$ cat config.mk
export PLATFORM = ihp-sg13g2
export DESIGN_NAME = sdft_bin_scanner
export DESIGN_NICKNAME = d
export VERILOG_FILES = /design/src/rtl/sdft_bin_scanner.sv
export SDC_FILE = /design/constraint.sdc
export NUM_CORES = 1
export LEC_CHECK = 0
export BUFFER_PORTS_ARGS = -buffer_cell sg13g2_buf_4
export CAP_MARGIN = 20
export CORE_ASPECT_RATIO = 0.6
export CORE_MARGIN = 25
export CORE_UTILIZATION = 50
export CTS_BUF_LIST = sg13g2_buf_4
export CTS_CLUSTER_SIZE = 4
export DETAILED_ROUTE_END_ITERATION = 10
export GPL_ROUTABILITY_DRIVEN = 0
export HOLD_SLACK_MARGIN = 0.06
export PLACE_DENSITY = 0.7
export SETUP_SLACK_MARGIN = 0.1
export SYNTH_ARGS = -nofsm -noshare
export SYNTH_HDL_FRONTEND = slang
export SYNTH_SLANG_ARGS = --single-unit
export TNS_END_PERCENT = 100
$ cat constraint.sdc
create_clock -name clk -period 3.95 [get_ports clk]
set_input_delay 0.79 -clock clk [delete_from_list [all_inputs] [get_ports clk]]
set_output_delay 0.79 -clock clk [all_outputs]
set_load 0.02 [all_outputs]
$ cat src/rtl/sdft_bin_scanner.sv
// Sweeps every bin of the sliding-DFT core through its read handshake, streams an
// alpha-max-beta-min magnitude per bin and reports the strongest bin at the end.
module sdft_bin_scanner #(
    parameter int freq_bins = 128,
    parameter int bin_width = 23,
    parameter bit skip_dc   = 1'b0,
    localparam int addr_w   = $clog2(freq_bins),
    localparam int mag_w    = bin_width + 1
) (
    input  logic                 clk,
    input  logic                 reset,
    input  logic                 scan,
    output logic                 busy,
    output logic                 done,
    input  logic                 core_ready,
    output logic                 core_read,
    output logic [addr_w-1:0]    core_bin_addr,
    input  logic [bin_width-1:0] core_real,
    input  logic [bin_width-1:0] core_imag,
    output logic                 mag_valid,
    output logic [addr_w-1:0]    mag_addr,
    output logic [mag_w-1:0]     mag,
    output logic [addr_w-1:0]    peak_bin,
    output logic [mag_w-1:0]     peak_mag
);

    typedef enum logic [2:0] {
        S_IDLE,
        S_REQ,
        S_WAIT_LO,
        S_WAIT_HI,
        S_CALC,
        S_NEXT,
        S_DONE
    } state_t;

    state_t                 r_state;
    logic [addr_w-1:0]      r_cnt;
    logic [bin_width-1:0]   r_re;
    logic [bin_width-1:0]   r_im;
    logic [mag_w-1:0]       r_mag;
    logic [addr_w-1:0]      r_mag_addr;
    logic                   r_mag_valid;
    logic                   r_busy;
    logic                   r_done;
    logic                   r_read;
    logic [addr_w-1:0]      r_peak_bin;
    logic [mag_w-1:0]       r_peak_mag;

    logic [bin_width-1:0]   w_abs_re;
    logic [bin_width-1:0]   w_abs_im;
    logic [bin_width-1:0]   w_max;
    logic [bin_width-1:0]   w_min_half;
    logic [mag_w-1:0]       w_mag;
    logic                   w_peak_upd;

    // Unsigned negation of the most negative value yields exactly 2^(bin_width-1).
    assign w_abs_re   = r_re[bin_width-1] ? -r_re : r_re;
    assign w_abs_im   = r_im[bin_width-1] ? -r_im : r_im;
    assign w_max      = (w_abs_re >= w_abs_im) ? w_abs_re : w_abs_im;
    assign w_min_half = ((w_abs_re >= w_abs_im) ? w_abs_im : w_abs_re) >> 1;
    assign w_mag      = {1'b0, w_max} + {1'b0, w_min_half};

    // Strict compare keeps the lowest index on ties.
    assign w_peak_upd = (r_mag > r_peak_mag) && !(skip_dc && (r_mag_addr == '0));

    always_ff @(posedge clk) begin
        if (reset) begin
            r_state     <= S_IDLE;
            r_cnt       <= '0;
            r_re        <= '0;
            r_im        <= '0;
            r_mag       <= '0;
            r_mag_addr  <= '0;
            r_mag_valid <= 1'b0;
            r_busy      <= 1'b0;
            r_done      <= 1'b0;
            r_read      <= 1'b0;
            r_peak_bin  <= '0;
            r_peak_mag  <= '0;
        end else begin
            r_mag_valid <= 1'b0;
            r_done      <= 1'b0;
            case (r_state)
                S_IDLE: begin
                    if (scan) begin
                        r_cnt      <= '0;
                        r_peak_bin <= '0;
                        r_peak_mag <= '0;
                        r_busy     <= 1'b1;
                        r_state    <= S_REQ;
                    end
                end
                S_REQ: begin
                    if (core_ready) begin
                        r_read  <= 1'b1;
                        r_state <= S_WAIT_LO;
                    end
                end
                S_WAIT_LO: begin
                    if (!core_ready) begin
                        r_read  <= 1'b0;
                        r_state <= S_WAIT_HI;
                    end
                end
                S_WAIT_HI: begin
                    if (core_ready) begin
                        r_re    <= core_real;
                        r_im    <= core_imag;
                        r_state <= S_CALC;
                    end
                end
                S_CALC: begin
                    r_mag       <= w_mag;
                    r_mag_addr  <= r_cnt;
                    r_mag_valid <= 1'b1;
                    r_state     <= S_NEXT;
                end
                S_NEXT: begin
                    if (w_peak_upd) begin
                        r_peak_bin <= r_mag_addr;
                        r_peak_mag <= r_mag;
                    end
                    if (r_cnt == addr_w'(freq_bins - 1)) begin
                        r_done  <= 1'b1;
                        r_state <= S_DONE;
                    end else begin
                        r_cnt   <= r_cnt + addr_w'(1);
                        r_state <= S_REQ;
                    end
                end
                S_DONE: begin
                    r_busy  <= 1'b0;
                    r_state <= S_IDLE;
                end
                default: begin
                    r_read  <= 1'b0;
                    r_busy  <= 1'b0;
                    r_state <= S_IDLE;
                end
            endcase
        end
    end

    assign busy          = r_busy;
    assign done          = r_done;
    assign core_read     = r_read;
    assign core_bin_addr = r_cnt;
    assign mag_valid     = r_mag_valid;
    assign mag_addr      = r_mag_addr;
    assign mag           = r_mag;
    assign peak_bin      = r_peak_bin;
    assign peak_mag      = r_peak_mag;

endmodule

==> qor.yml, run 1 <==
worst_setup_path:
  reg2regPathDepth: 26
  crit_path_max_fanout: 8
  crit_type: "reg2reg"
  end_kind: "flip-flop"
  timing.rr.end: "mag[22]"
  worst-endpoint-required_ps: 4200
  crit_arrival_ps: 4020
  reg2reg_setup_slack_ps: 180
  rr_startpoint: "r_im[6]"
  start_kind: "flip-flop"
yosys:
  yosys.area.top_type: "dfrbpq_1"
  synth_cell_types: 35
  synth_seq_cells: 120
  synth_top_area_share_pct: 33.6
  netlist_area_sq_mm: 0.0175
  synthFlopType: "dfrbpq_1"
  synth_area_leaders: "dfrbpq_1, nand2_1, a21oi_1, xnor2_1, o21ai_1"
  yosysMostFrequentCell: "nand2_1"
  syn_area_per_cell_sq_um: 12.9
  ys_seq_area_share_pct: 33.6
  synth_cells: 1358
  netlist_top_cells_count: "nand2_1, a21oi_1, dfrbpq_1, nor2_1, buf_1"
  ys_warn_count: 1
die:
  fp.dieH_um: 195
  die_area_sq_mm: 0.0568
  start_util_pct: 52.0
  die_w_um: 291
  pin_count: 123
  core_sq_mm: 0.0336
  num_tap_cells: 0
  num_rows: 37
worst_hold_path:
  holdCritStartpoint: "peak_bin[1]"
  whs_endpoint: "peak_bin[1]"
  min_delay_path_depth: 2
  min-delay-path-class: "reg2reg"
route:
  routed_via_density: 5.91
  drtIter0Drc: 571
  ant_nets: 0
  drc: 0
  wl_per_cell_um: 24.1
  wirelength_um: 41600
  vias: 10204
  drt_first_pass_iters: 5
pwr:
  p_sw_share_pct: 21.4
  p_int_mw: 2.27
  seq_power_share_pct: 57.6
  combPwrFrac_pct: 13.1
  clkPwrFrac_pct: 29.2
  peakVddDrop_v: 0.00279
  power_density_mw_per_mm2: 134
  p_switching_mw: 0.617
  p_leak_nw: 861
placed_design:
  place_inst: 1643
  dp_hpwl_um: 32800
  portBuffers: 120
sta:
  fin_crit_ps: 3770
  finalMaxSlewViolations: 0
  setup_viol: 0
  drv_fanout: 1
  period_share_pct: 95.4
  max_slew.worst_pin.slew_ps: 609
  clock.fmax_mhz: 265
  clock_skew_ps: 13.6
  rsz0062_at_grt: "true"
  slew_headroom_pct: 75.7
  whs_ps: 300
  finalHoldViolations: 0
global_routing:
  grt-ovfl-total: 0
  grt_max_degree: 17
  grt_pass1_wl_um: 65600
  grt_pass1_vias: 10128
  antenna_found_initial: 0
  grt_use_total_pct: 9.45
cts:
  cts_tree: "built"
  cts_max_path_buffers: 3
  cts.sinks: 120
  root_buffer: "buf_4"
  htreeDepth: 5
  hold_buffers: 0
  clk_pin_slew_ps: 40
  cts_buffers: 49
  clk_latency_ps: 390
cells_and_area:
  area_delta_synth_final_pct: 22.7
  diodes: 0
  drive_gt1_share_pct: 12.3
  finish.net_count: 1771
  stdcell_count: 1727
outcome:
  failed_checks: "max-fanout violations"
  status: "finished with violations"
job:
  maxCapViolCount: 0
-- kinds of logic (layout without fill, tap and decap cells) --
logic type	Yosys count	in the layout	synth area share, %
and+or+nand+nor	591	591	28.8
AOI/OAI and AO/OA	336	336	18.7
buffers and inverters	171	420	6.97
xor gates and xnor gates	120	120	9.96
DFF	120	120	33.6
muxes	18	18	1.87
other	2	122	0.0830
-- routing by layer --
layer,track usage (%),routed length (um),vias up
Metal5,0,24,-
Metal1,-,-,5322
Metal4,0.0600,1290,2
Metal2,22.1,20800,4595
Metal3,16.2,19500,285
-- critical path, cell delays in order, from the launching register on --
cell	delay, ps
dfrbpq_1	230
nor3_1	170
nand4_1	160
buf_2	150
buf_1	80
o21ai_1	140
xnor2_1	210
buf_1	120
o21ai_1	80
a22oi_1	130
a21oi_2	100
o21ai_1	160
buf_1	120
buf_1	100
and2_1	170
buf_1	180
buf_1	200
buf_1	190
nand2_1	110
nand2_1	80
xnor2_1	100
o21ai_1	130
a21oi_1	110
a21oi_2	120
and2_1	110
o21ai_1	50
a221oi_1	140
-- worst max-delay path by stage --
stage | startpoint | to | depth (start not counted)
4_1_cts | r_im[0] | mag[22] | 24
2_1_floorplan | r_re[1] | mag[22] | 23
3_5_place_dp | r_im[0] | mag[22] | 25
3_3_place_gp | r_im[0] | mag[19] | 25
5_1_grt | r_im[0] | mag[22] | 26
6_report | r_im[6] | mag[22] | 26
-- metrics by stage --
step | utilization (%) | instance area (sq um) | power, mW | setup TNS (ps) | setup slack (ps)
2_1_floorplan | - | 18400 | 1.93 | 0 | 428
5_1_grt | 63.8 | 21500 | 3.00 | -903 | -204
3_3_place_gp | 60.6 | 20400 | 2.03 | 0 | 253
6_report | 63.8 | 21500 | 2.89 | 0 | 182
3_5_place_dp | 60.6 | 20400 | 2.04 | 0 | 104
4_1_cts | 62.9 | 21200 | 2.88 | 0 | 114
-- what timing repair did --
action / 4_1_cts / 5_1_grt
resized for setup: 0 / 29
hold endpoints to repair: 0 / 0
pin swaps: 3 / 37
setup endpoints to repair: 1 / 12
setup buffers: 2 / 25
-- power by group through the flow --
| stage | registers (mW) | logic, mW | clock network (mW) |
|---|---|---|---|
| 6_report | 1.66 | 0.379 | 0.844 |
| 5_1_grt | 1.66 | 0.419 | 0.920 |
| 3_3_place_gp | 1.68 | 0.351 | 0 |
| 2_1_floorplan | 1.68 | 0.251 | 0 |
| 4_1_cts | 1.66 | 0.360 | 0.854 |
| 3_5_place_dp | 1.68 | 0.358 | 0 |
-- registers in the layout, summed over array words and instances (netlist names) --
name           count
mag               23
peak_mag          23
r_im              23
r_re              23
core_bin_addr      7
mag_addr           7
peak_bin           7
r_state            3
busy               1
core_read          1
done               1
mag_valid          1
-- area by class of cell --
class	instances	area, sq um
inverter	48	261
tie	122	885
fill	1859	12200
sequential	120	5880
clock inverter	8	43.5
timing repair buffer	315	3220
multi-input combinational	1065	10500
clock buffer	49	711
-- layout by cell type (no fill, tap or decap), drive strengths merged, types with 37 or more instances in the layout --
cell,synthesis,final
nor3,37,37
buf,123,364
tiehi,1,120
xnor2,78,78
xor2,42,42
dfrbpq,120,120
nor2,117,117
a21oi,171,171
nand2,231,231
nand4,41,41
inv,48,56
o21ai,106,106
(Power assumes the default switching activity.)
==> inputs of run 2 (changes only) <==
--- a/config.mk
+++ b/config.mk
@@ -7,15 +7,17 @@
 export LEC_CHECK = 0
 export BUFFER_PORTS_ARGS = -buffer_cell sg13g2_buf_4
 export CAP_MARGIN = 20
+export CELL_PAD_IN_SITES_DETAIL_PLACEMENT = 0
+export CELL_PAD_IN_SITES_GLOBAL_PLACEMENT = 2
 export CORE_ASPECT_RATIO = 0.6
 export CORE_MARGIN = 25
-export CORE_UTILIZATION = 50
+export CORE_UTILIZATION = 34
 export CTS_BUF_LIST = sg13g2_buf_4
 export CTS_CLUSTER_SIZE = 4
 export DETAILED_ROUTE_END_ITERATION = 10
 export GPL_ROUTABILITY_DRIVEN = 0
 export HOLD_SLACK_MARGIN = 0.06
-export PLACE_DENSITY = 0.7
+export PLACE_DENSITY_LB_ADDON = 0.1
 export SETUP_SLACK_MARGIN = 0.1
 export SYNTH_ARGS = -nofsm -noshare
 export SYNTH_HDL_FRONTEND = slang
==> constraint.sdc (replaced) <==
create_clock -name clk -period 3.12 [get_ports clk]
set_input_delay 0.624 -clock clk [delete_from_list [all_inputs] [get_ports clk]]
set_output_delay 0.624 -clock clk [all_outputs]
set_load 0.005 [all_outputs]
==> qor.yml, run 2 (synthesis results as in run 1) <==
outcome:
  status: "finished with violations"
  failed_checks: "max-fanout violations, negative setup slack"
sta:
  fin_crit_ps: 3830  # +60.3 ps
  finalHoldViolations: 0  # unchanged
  clock_skew_ps: 12.7  # -0.953 ps
  worst_slack_ps: -709  # -890 ps
  slew_headroom_pct: 75.0  # -0.76 points
  period_share_pct: 123  # +27 points
  max_slew.worst_pin.slew_ps: 628  # +19.1 ps
  clock.fmax_mhz: 261  # -1.6%
  drv_fanout: 1  # unchanged
  setup_tns_ps: -8270  # -8270 ps
  setup_viol: 17  # +17
  finalMaxSlewViolations: 0  # unchanged
  rsz0062_at_grt: "true"
die:
  die_area_sq_mm: 0.0773  # +36%
  num_tap_cells: 0  # unchanged
  start_util_pct: 34.5  # -18 points
  die_w_um: 343  # +18%
  pin_count: 123  # unchanged
  fp.dieH_um: 226  # +16%
  num_rows: 46  # +24%
  core_sq_mm: 0.0507  # +51%
cells_and_area:
  mostFrequentLayoutCell: "buf_1"
  final_cell_mix: "buf_1, nand2_1, buf_4"
  diodes: 0  # unchanged
  drive_gt1_share_pct: 14.1  # +1.7 points
  finish.net_count: 1986  # +12%
  area_delta_synth_final_pct: 34.2
  fillers: 3281  # +76%
worst_setup_path:
  crit_arrival_ps: 4140  # +120 ps
  cp_num_buf_inv: 11  # +3
  worst-endpoint-required_ps: 3430  # -770 ps
  start_kind: "flip-flop"
  cp_top_family: "buffers and inverters"
  crit_path_max_fanout: 7  # -1
  crit_type: "reg2reg"
  cp_slowest_stage_delay_ps: 200  # -30 ps
  cp_slowest_cell: "nand4_1"
  end_kind: "flip-flop"
  crit_path_frequent_cell: "buf_2"
route:
  routed_via_density: 5.39  # -8.8%
  drc: 0  # unchanged
  drt_first_pass_iters: 4  # -1
  wl_per_cell_um: 23.5  # -2.5%
  vias: 10465  # +2.6%
  drtIter0Drc: 394  # -31%
  ant_nets: 0  # unchanged
  wirelength_um: 45600  # +9.6%
cts:
  htreeDepth: 5  # unchanged
  root_buffer: "buf_4"
  cts_buffers: 49  # unchanged
  clk_pin_slew_ps: 40  # about the same
  cts_max_path_buffers: 3  # unchanged
  cts_tree: "built"
  clk_latency_ps: 420  # +30 ps
  cts.sinks: 120  # unchanged
global_routing:
  grt-ovfl-total: 0  # unchanged
  grt_pass1_wl_um: 71900  # +9.7%
  grt_pass1_vias: 11038  # +9.0%
  grt_max_degree: 17  # unchanged
  grt_use_total_pct: 7.81  # -1.6 points
  antenna_found_initial: 0  # unchanged
placed_design:
  dp_slack_ps: -859  # -963 ps
  dp_hpwl_um: 37200  # +13%
  portBuffers: 120  # unchanged
pwr:
  power_density_mw_per_mm2: 160  # +19%
  peakVddDrop_v: 0.00443  # +59%
  p_leak_nw: 1790  # +110%
job:
  maxCapViolCount: 0  # unchanged
worst_hold_path:
  min-delay-path-class: "reg2reg"
[run 2: changes by cell type in the layout (fill, tap and decap cells not counted), moves of 7 or more]
cell     delta
buf_8      +16
buf_2      +22
a21oi_1     -7
a21oi_2     +7
buf_1     +171
[run 2: final timing paths]
kind	startpoint	end	slack (ps)	cells past startpoint
max	r_im[0]	mag[18]	-710	29
min	peak_bin[5]	peak_bin[5]	300	2
max reg2reg	r_im[0]	mag[18]	-710	29
min reg2reg	peak_bin[5]	peak_bin[5]	300	2
[run 2: per-layer routing]
layer,up-vias,global-route usage [%],wire [um]
Metal2,4584,17.6,23000
Metal3,135,14.0,22000
Metal1,5746,-,-
Metal4,0,0,595
Metal5,-,0,0
[run 2: stage by stage]
step	std cells	utilization (%)	power (mW)	hold WS (ps)	cell area, sq um
2_1_floorplan	1478	-	2.45	281	18400
3_3_place_gp	1839	43.4	2.65	292	22000
3_5_place_dp	1839	43.4	2.65	290	22000
4_1_cts	1928	45.9	3.76	303	23300
5_1_grt	1942	46.2	3.92	302	23500
6_report	1942	46.2	3.75	298	23500
[run 2: layout make-up]
class,instances,area [sq um],share of cell area [%]
Sequential cell,120,5880,25.1
Inverter,48,263,1.12
Multi-Input combinational cell,1065,10500,44.9
Timing Repair Buffer,530,5150,22.0
Tie cell,122,885,3.77
Clock buffer,49,711,3.03
Clock inverter,8,43.5,0.186
[run 2: repair_timing]
action | in CTS | in global routing
pin swaps | 39 | 39
setup buffers | 32 | 14
gates resized for setup | 46 | 21
endpoints found under the setup margin | 22 | 22
hold buffers | 0 | 0
[run 2: report_power, final]
group | total [mW] | switching, mW | internal, mW
logic | 0.588 | 0.313 | 0.275
registers | 2.10 | 0.00606 | 2.09
clock network | 1.06 | 0.478 | 0.580
[run 2: worst reg2reg max path: cells and delay by family, from the launching register on]
kind / cells / stage delay (ps)
buf+inv: 11 / 1130
flops: 1 / 190
simple gates: 7 / 1060
xor+xnor: 2 / 290
compound gates: 8 / 880
mux: 1 / 170
==> inputs of run 3 (changes only) <==
--- a/config.mk
+++ b/config.mk
@@ -9,15 +9,16 @@
 export CAP_MARGIN = 20
 export CELL_PAD_IN_SITES_DETAIL_PLACEMENT = 0
 export CELL_PAD_IN_SITES_GLOBAL_PLACEMENT = 2
-export CORE_ASPECT_RATIO = 0.6
+export CORE_ASPECT_RATIO = 1.1
 export CORE_MARGIN = 25
-export CORE_UTILIZATION = 34
+export CORE_UTILIZATION = 41
 export CTS_BUF_LIST = sg13g2_buf_4
 export CTS_CLUSTER_SIZE = 4
 export DETAILED_ROUTE_END_ITERATION = 10
 export GPL_ROUTABILITY_DRIVEN = 0
 export HOLD_SLACK_MARGIN = 0.06
 export PLACE_DENSITY_LB_ADDON = 0.1
+export RECOVER_POWER = 25
 export SETUP_SLACK_MARGIN = 0.1
 export SYNTH_ARGS = -nofsm -noshare
 export SYNTH_HDL_FRONTEND = slang
==> constraint.sdc (replaced) <==
create_clock -name clk -period 4.7 [get_ports clk]
set_input_delay 0.94 -clock clk [delete_from_list [all_inputs] [get_ports clk]]
set_output_delay 0.94 -clock clk [all_outputs]
set_load 0.005 [all_outputs]
==> qor.yml, run 3 (synthesis results as in run 1) <==
cells_and_area:
  drive_gt1_share_pct: 10.2  # -3.8 points
  fillers: 2626  # -20%
  multi_input_area_sq_mm: 0.0104  # -1.4%
  diodes: 0  # unchanged
  area_delta_synth_final_pct: 18.0
  mostFrequentLayoutCell: "nand2_1"
  finish.net_count: 1679  # -15%
  final_cell_mix: "nand2_1, a21oi_1, buf_4"
  regArea_sq_mm: 0.00588  # about the same
  stdcell_count: 1635  # -16%
  stdcell_area_sq_mm: 0.0206  # -12%
route:
  wl_per_cell_um: 24.0  # +2.0%
  ant_nets: 0  # unchanged
  vias: 9610  # -8.2%
  wl_metal2_um: 19000  # -17%
  dr_wl_metal3_um: 19400  # -12%
  drtIter0Drc: 451  # +14%
  wirelength_um: 39200  # -14%
  wl_metal4_um: 761  # +28%
  drt_first_pass_iters: 4  # unchanged
  highest_layer: "Metal4"
  drc: 0  # unchanged
  routed_via_density: 5.88  # +9.1%
pwr:
  p_sw_share_pct: 20.9  # -0.38 points
  seq_power_share_pct: 58.5  # +2.5 points
  power_density_mw_per_mm2: 116  # -28%
  p_leak_nw: 1370  # -23%
  clkPwrFrac_pct: 29.5  # +1.2 points
  combPwrFrac_pct: 12.0  # -3.7 points
  peakVddDrop_v: 0.00371  # -16%
  p_int_mw: 1.89  # -36%
  p_switching_mw: 0.499  # -37%
sta:
  finalHoldViolations: 0  # unchanged
  period_share_pct: 89.0  # -34 points
  clock.fmax_mhz: 239  # -8.5%
  setup_viol: 0  # -17
  clock_skew_ps: 26.7  # +14.0 ps
  drv_fanout: 1  # unchanged
  slew_headroom_pct: 65.6  # -9.4 points
  rsz0062_at_grt: "false"
  worst_slack_ps: 516  # +1220 ps
  finalMaxSlewViolations: 0  # unchanged
  max_slew.worst_pin.slew_ps: 863  # +235 ps
  fin_crit_ps: 4180  # +356 ps
  setup_tns_ps: 0  # +8270 ps
worst_setup_path:
  crit_path_max_fanout: 8  # +1
  timing.rr.end: "mag[19]"
  critical_path.cell_chain: "nor4_2, and4_2, nand2_1, o21ai_1, xor2_1, nor2_1, nor4_1, nand4_1, o21ai_1, buf_2, buf_1, mux2_1, a22oi_1, a21o_1, a22oi_1, o21ai_1, a221oi_1, buf_1, nand4_1, nand4_1, a21oi_1, mux2_1, o21ai_1"
  crit_type: "reg2reg"
  crit_path_frequent_cell: "o21ai_1"
  rr_startpoint: "r_re[1]"
  end_kind: "flip-flop"
  cp_slowest_cell: "and4_2"
  reg2reg_setup_slack_ps: 520  # +1220 ps
  path_depth: 23  # -21%
  crit_arrival_ps: 4440  # +300 ps
  cp_slowest_stage_delay_ps: 320  # +120 ps
  start_kind: "flip-flop"
  cp_top_family: "simple AND/OR/NAND/NOR gates"
  cp_num_buf_inv: 3  # -8
  reg2regPathDepth: 23  # -21%
  worst-endpoint-required_ps: 4960  # +1530 ps
placed_design:
  portBuffers: 120  # unchanged
  dp_hpwl_um: 31100  # -16%
  dp_slack_ps: 379  # +1240 ps
  placed_cell_area_sq_mm: 0.0199  # -9.9%
  place_inst: 1574  # -14%
cts:
  cts_tree: "built"
  cts.sinks: 120  # unchanged
  clk_latency_ps: 410  # about the same
  cts_max_path_buffers: 3  # unchanged
  root_buffer: "buf_4"
  htreeDepth: 5  # unchanged
  cts_buffers: 49  # unchanged
  clk_pin_slew_ps: 40  # about the same
global_routing:
  grt_max_degree: 17  # unchanged
  grt-ovfl-total: 0  # unchanged
  grt_pass1_wl_um: 62600  # -13%
  grt_pass1_vias: 9835  # -11%
  grt_use_total_pct: 7.81  # about the same
  antenna_found_initial: 0  # unchanged
die:
  pin_count: 123  # unchanged
  num_rows: 56  # +22%
  die_w_um: 247  # -28%
  die_area_sq_mm: 0.0658  # -15%
  num_tap_cells: 0  # unchanged
  core_sq_mm: 0.0416  # -18%
  start_util_pct: 42.1  # +7.6 points
  fp.dieH_um: 267  # +18%
outcome:
  failed_checks: "max-fanout violations"
  status: "finished with violations"
job:
  maxCapViolCount: 0  # unchanged
worst_hold_path:
  holdCritStartpoint: "peak_bin[0]"
  min_delay_path_depth: 2  # unchanged
  min-delay-path-class: "reg2reg"
  whs_endpoint: "peak_bin[0]"
## run 3: changes by cell type in the layout (fill, tap and decap cells not counted), sizes merged
cell         before  now
buf             579  260
dlygate4sd2       0   12
## run 3: timing repair
action	CTS	global route
setup buffers	0	4
gates resized for setup	0	1
setup endpoints to repair	0	9
hold buffers	0	0
## run 3: layer usage
layer | track usage, % | up-vias
Metal5 | 0 | -
Metal4 | 0.0323 | 0
Metal3 | 14.0 | 110
Metal2 | 17.5 | 4379
Metal1 | - | 5121
## run 3: area by class of cell
type / instances / share of cell area (%)
Timing Repair Buffer: 223 / 12.0
Tie cell: 122 / 4.29
Multi-Input combinational cell: 1065 / 50.3
Clock buffer: 49 / 3.45
Inverter: 48 / 1.27
Sequential cell: 120 / 28.5
Clock inverter: 8 / 0.211
## run 3: tightest hold or removal path: stages (launching register included)
cell	delay (ps)
dfrbpq_1	170
nand2_1	30
a21oi_1	50
## run 3: how the worst max path moves through the flow
| stage | from | endpoint | slack, ps |
|---|---|---|---|
| after global routing | r_re[1] | mag[15] | 130 |
| after CTS | r_re[2] | mag[22] | 360 |
| final | r_re[1] | mag[19] | 520 |
| after detailed placement | r_re[2] | mag[22] | 380 |
| after floorplan | r_re[1] | mag[22] | 1180 |
| after global placement | r_im[0] | mag[22] | 460 |
## run 3: power groups by stage
stage	clock network [mW]	registers [mW]	logic (mW)
finish	0.704	1.40	0.287
global route	0.772	1.40	0.322
CTS	0.718	1.40	0.286
detailed placement	0	1.41	0.285
global placement	0	1.41	0.285
floorplan	0	1.41	0.211
## run 3: stage by stage
step	hold WS, ps	utilization, %	power (mW)
floorplan	281	-	1.62
global placement	286	47.8	1.70
detailed placement	292	47.8	1.70
CTS	303	49.6	2.40
global route	321	49.7	2.49
finish	291	49.7	2.39
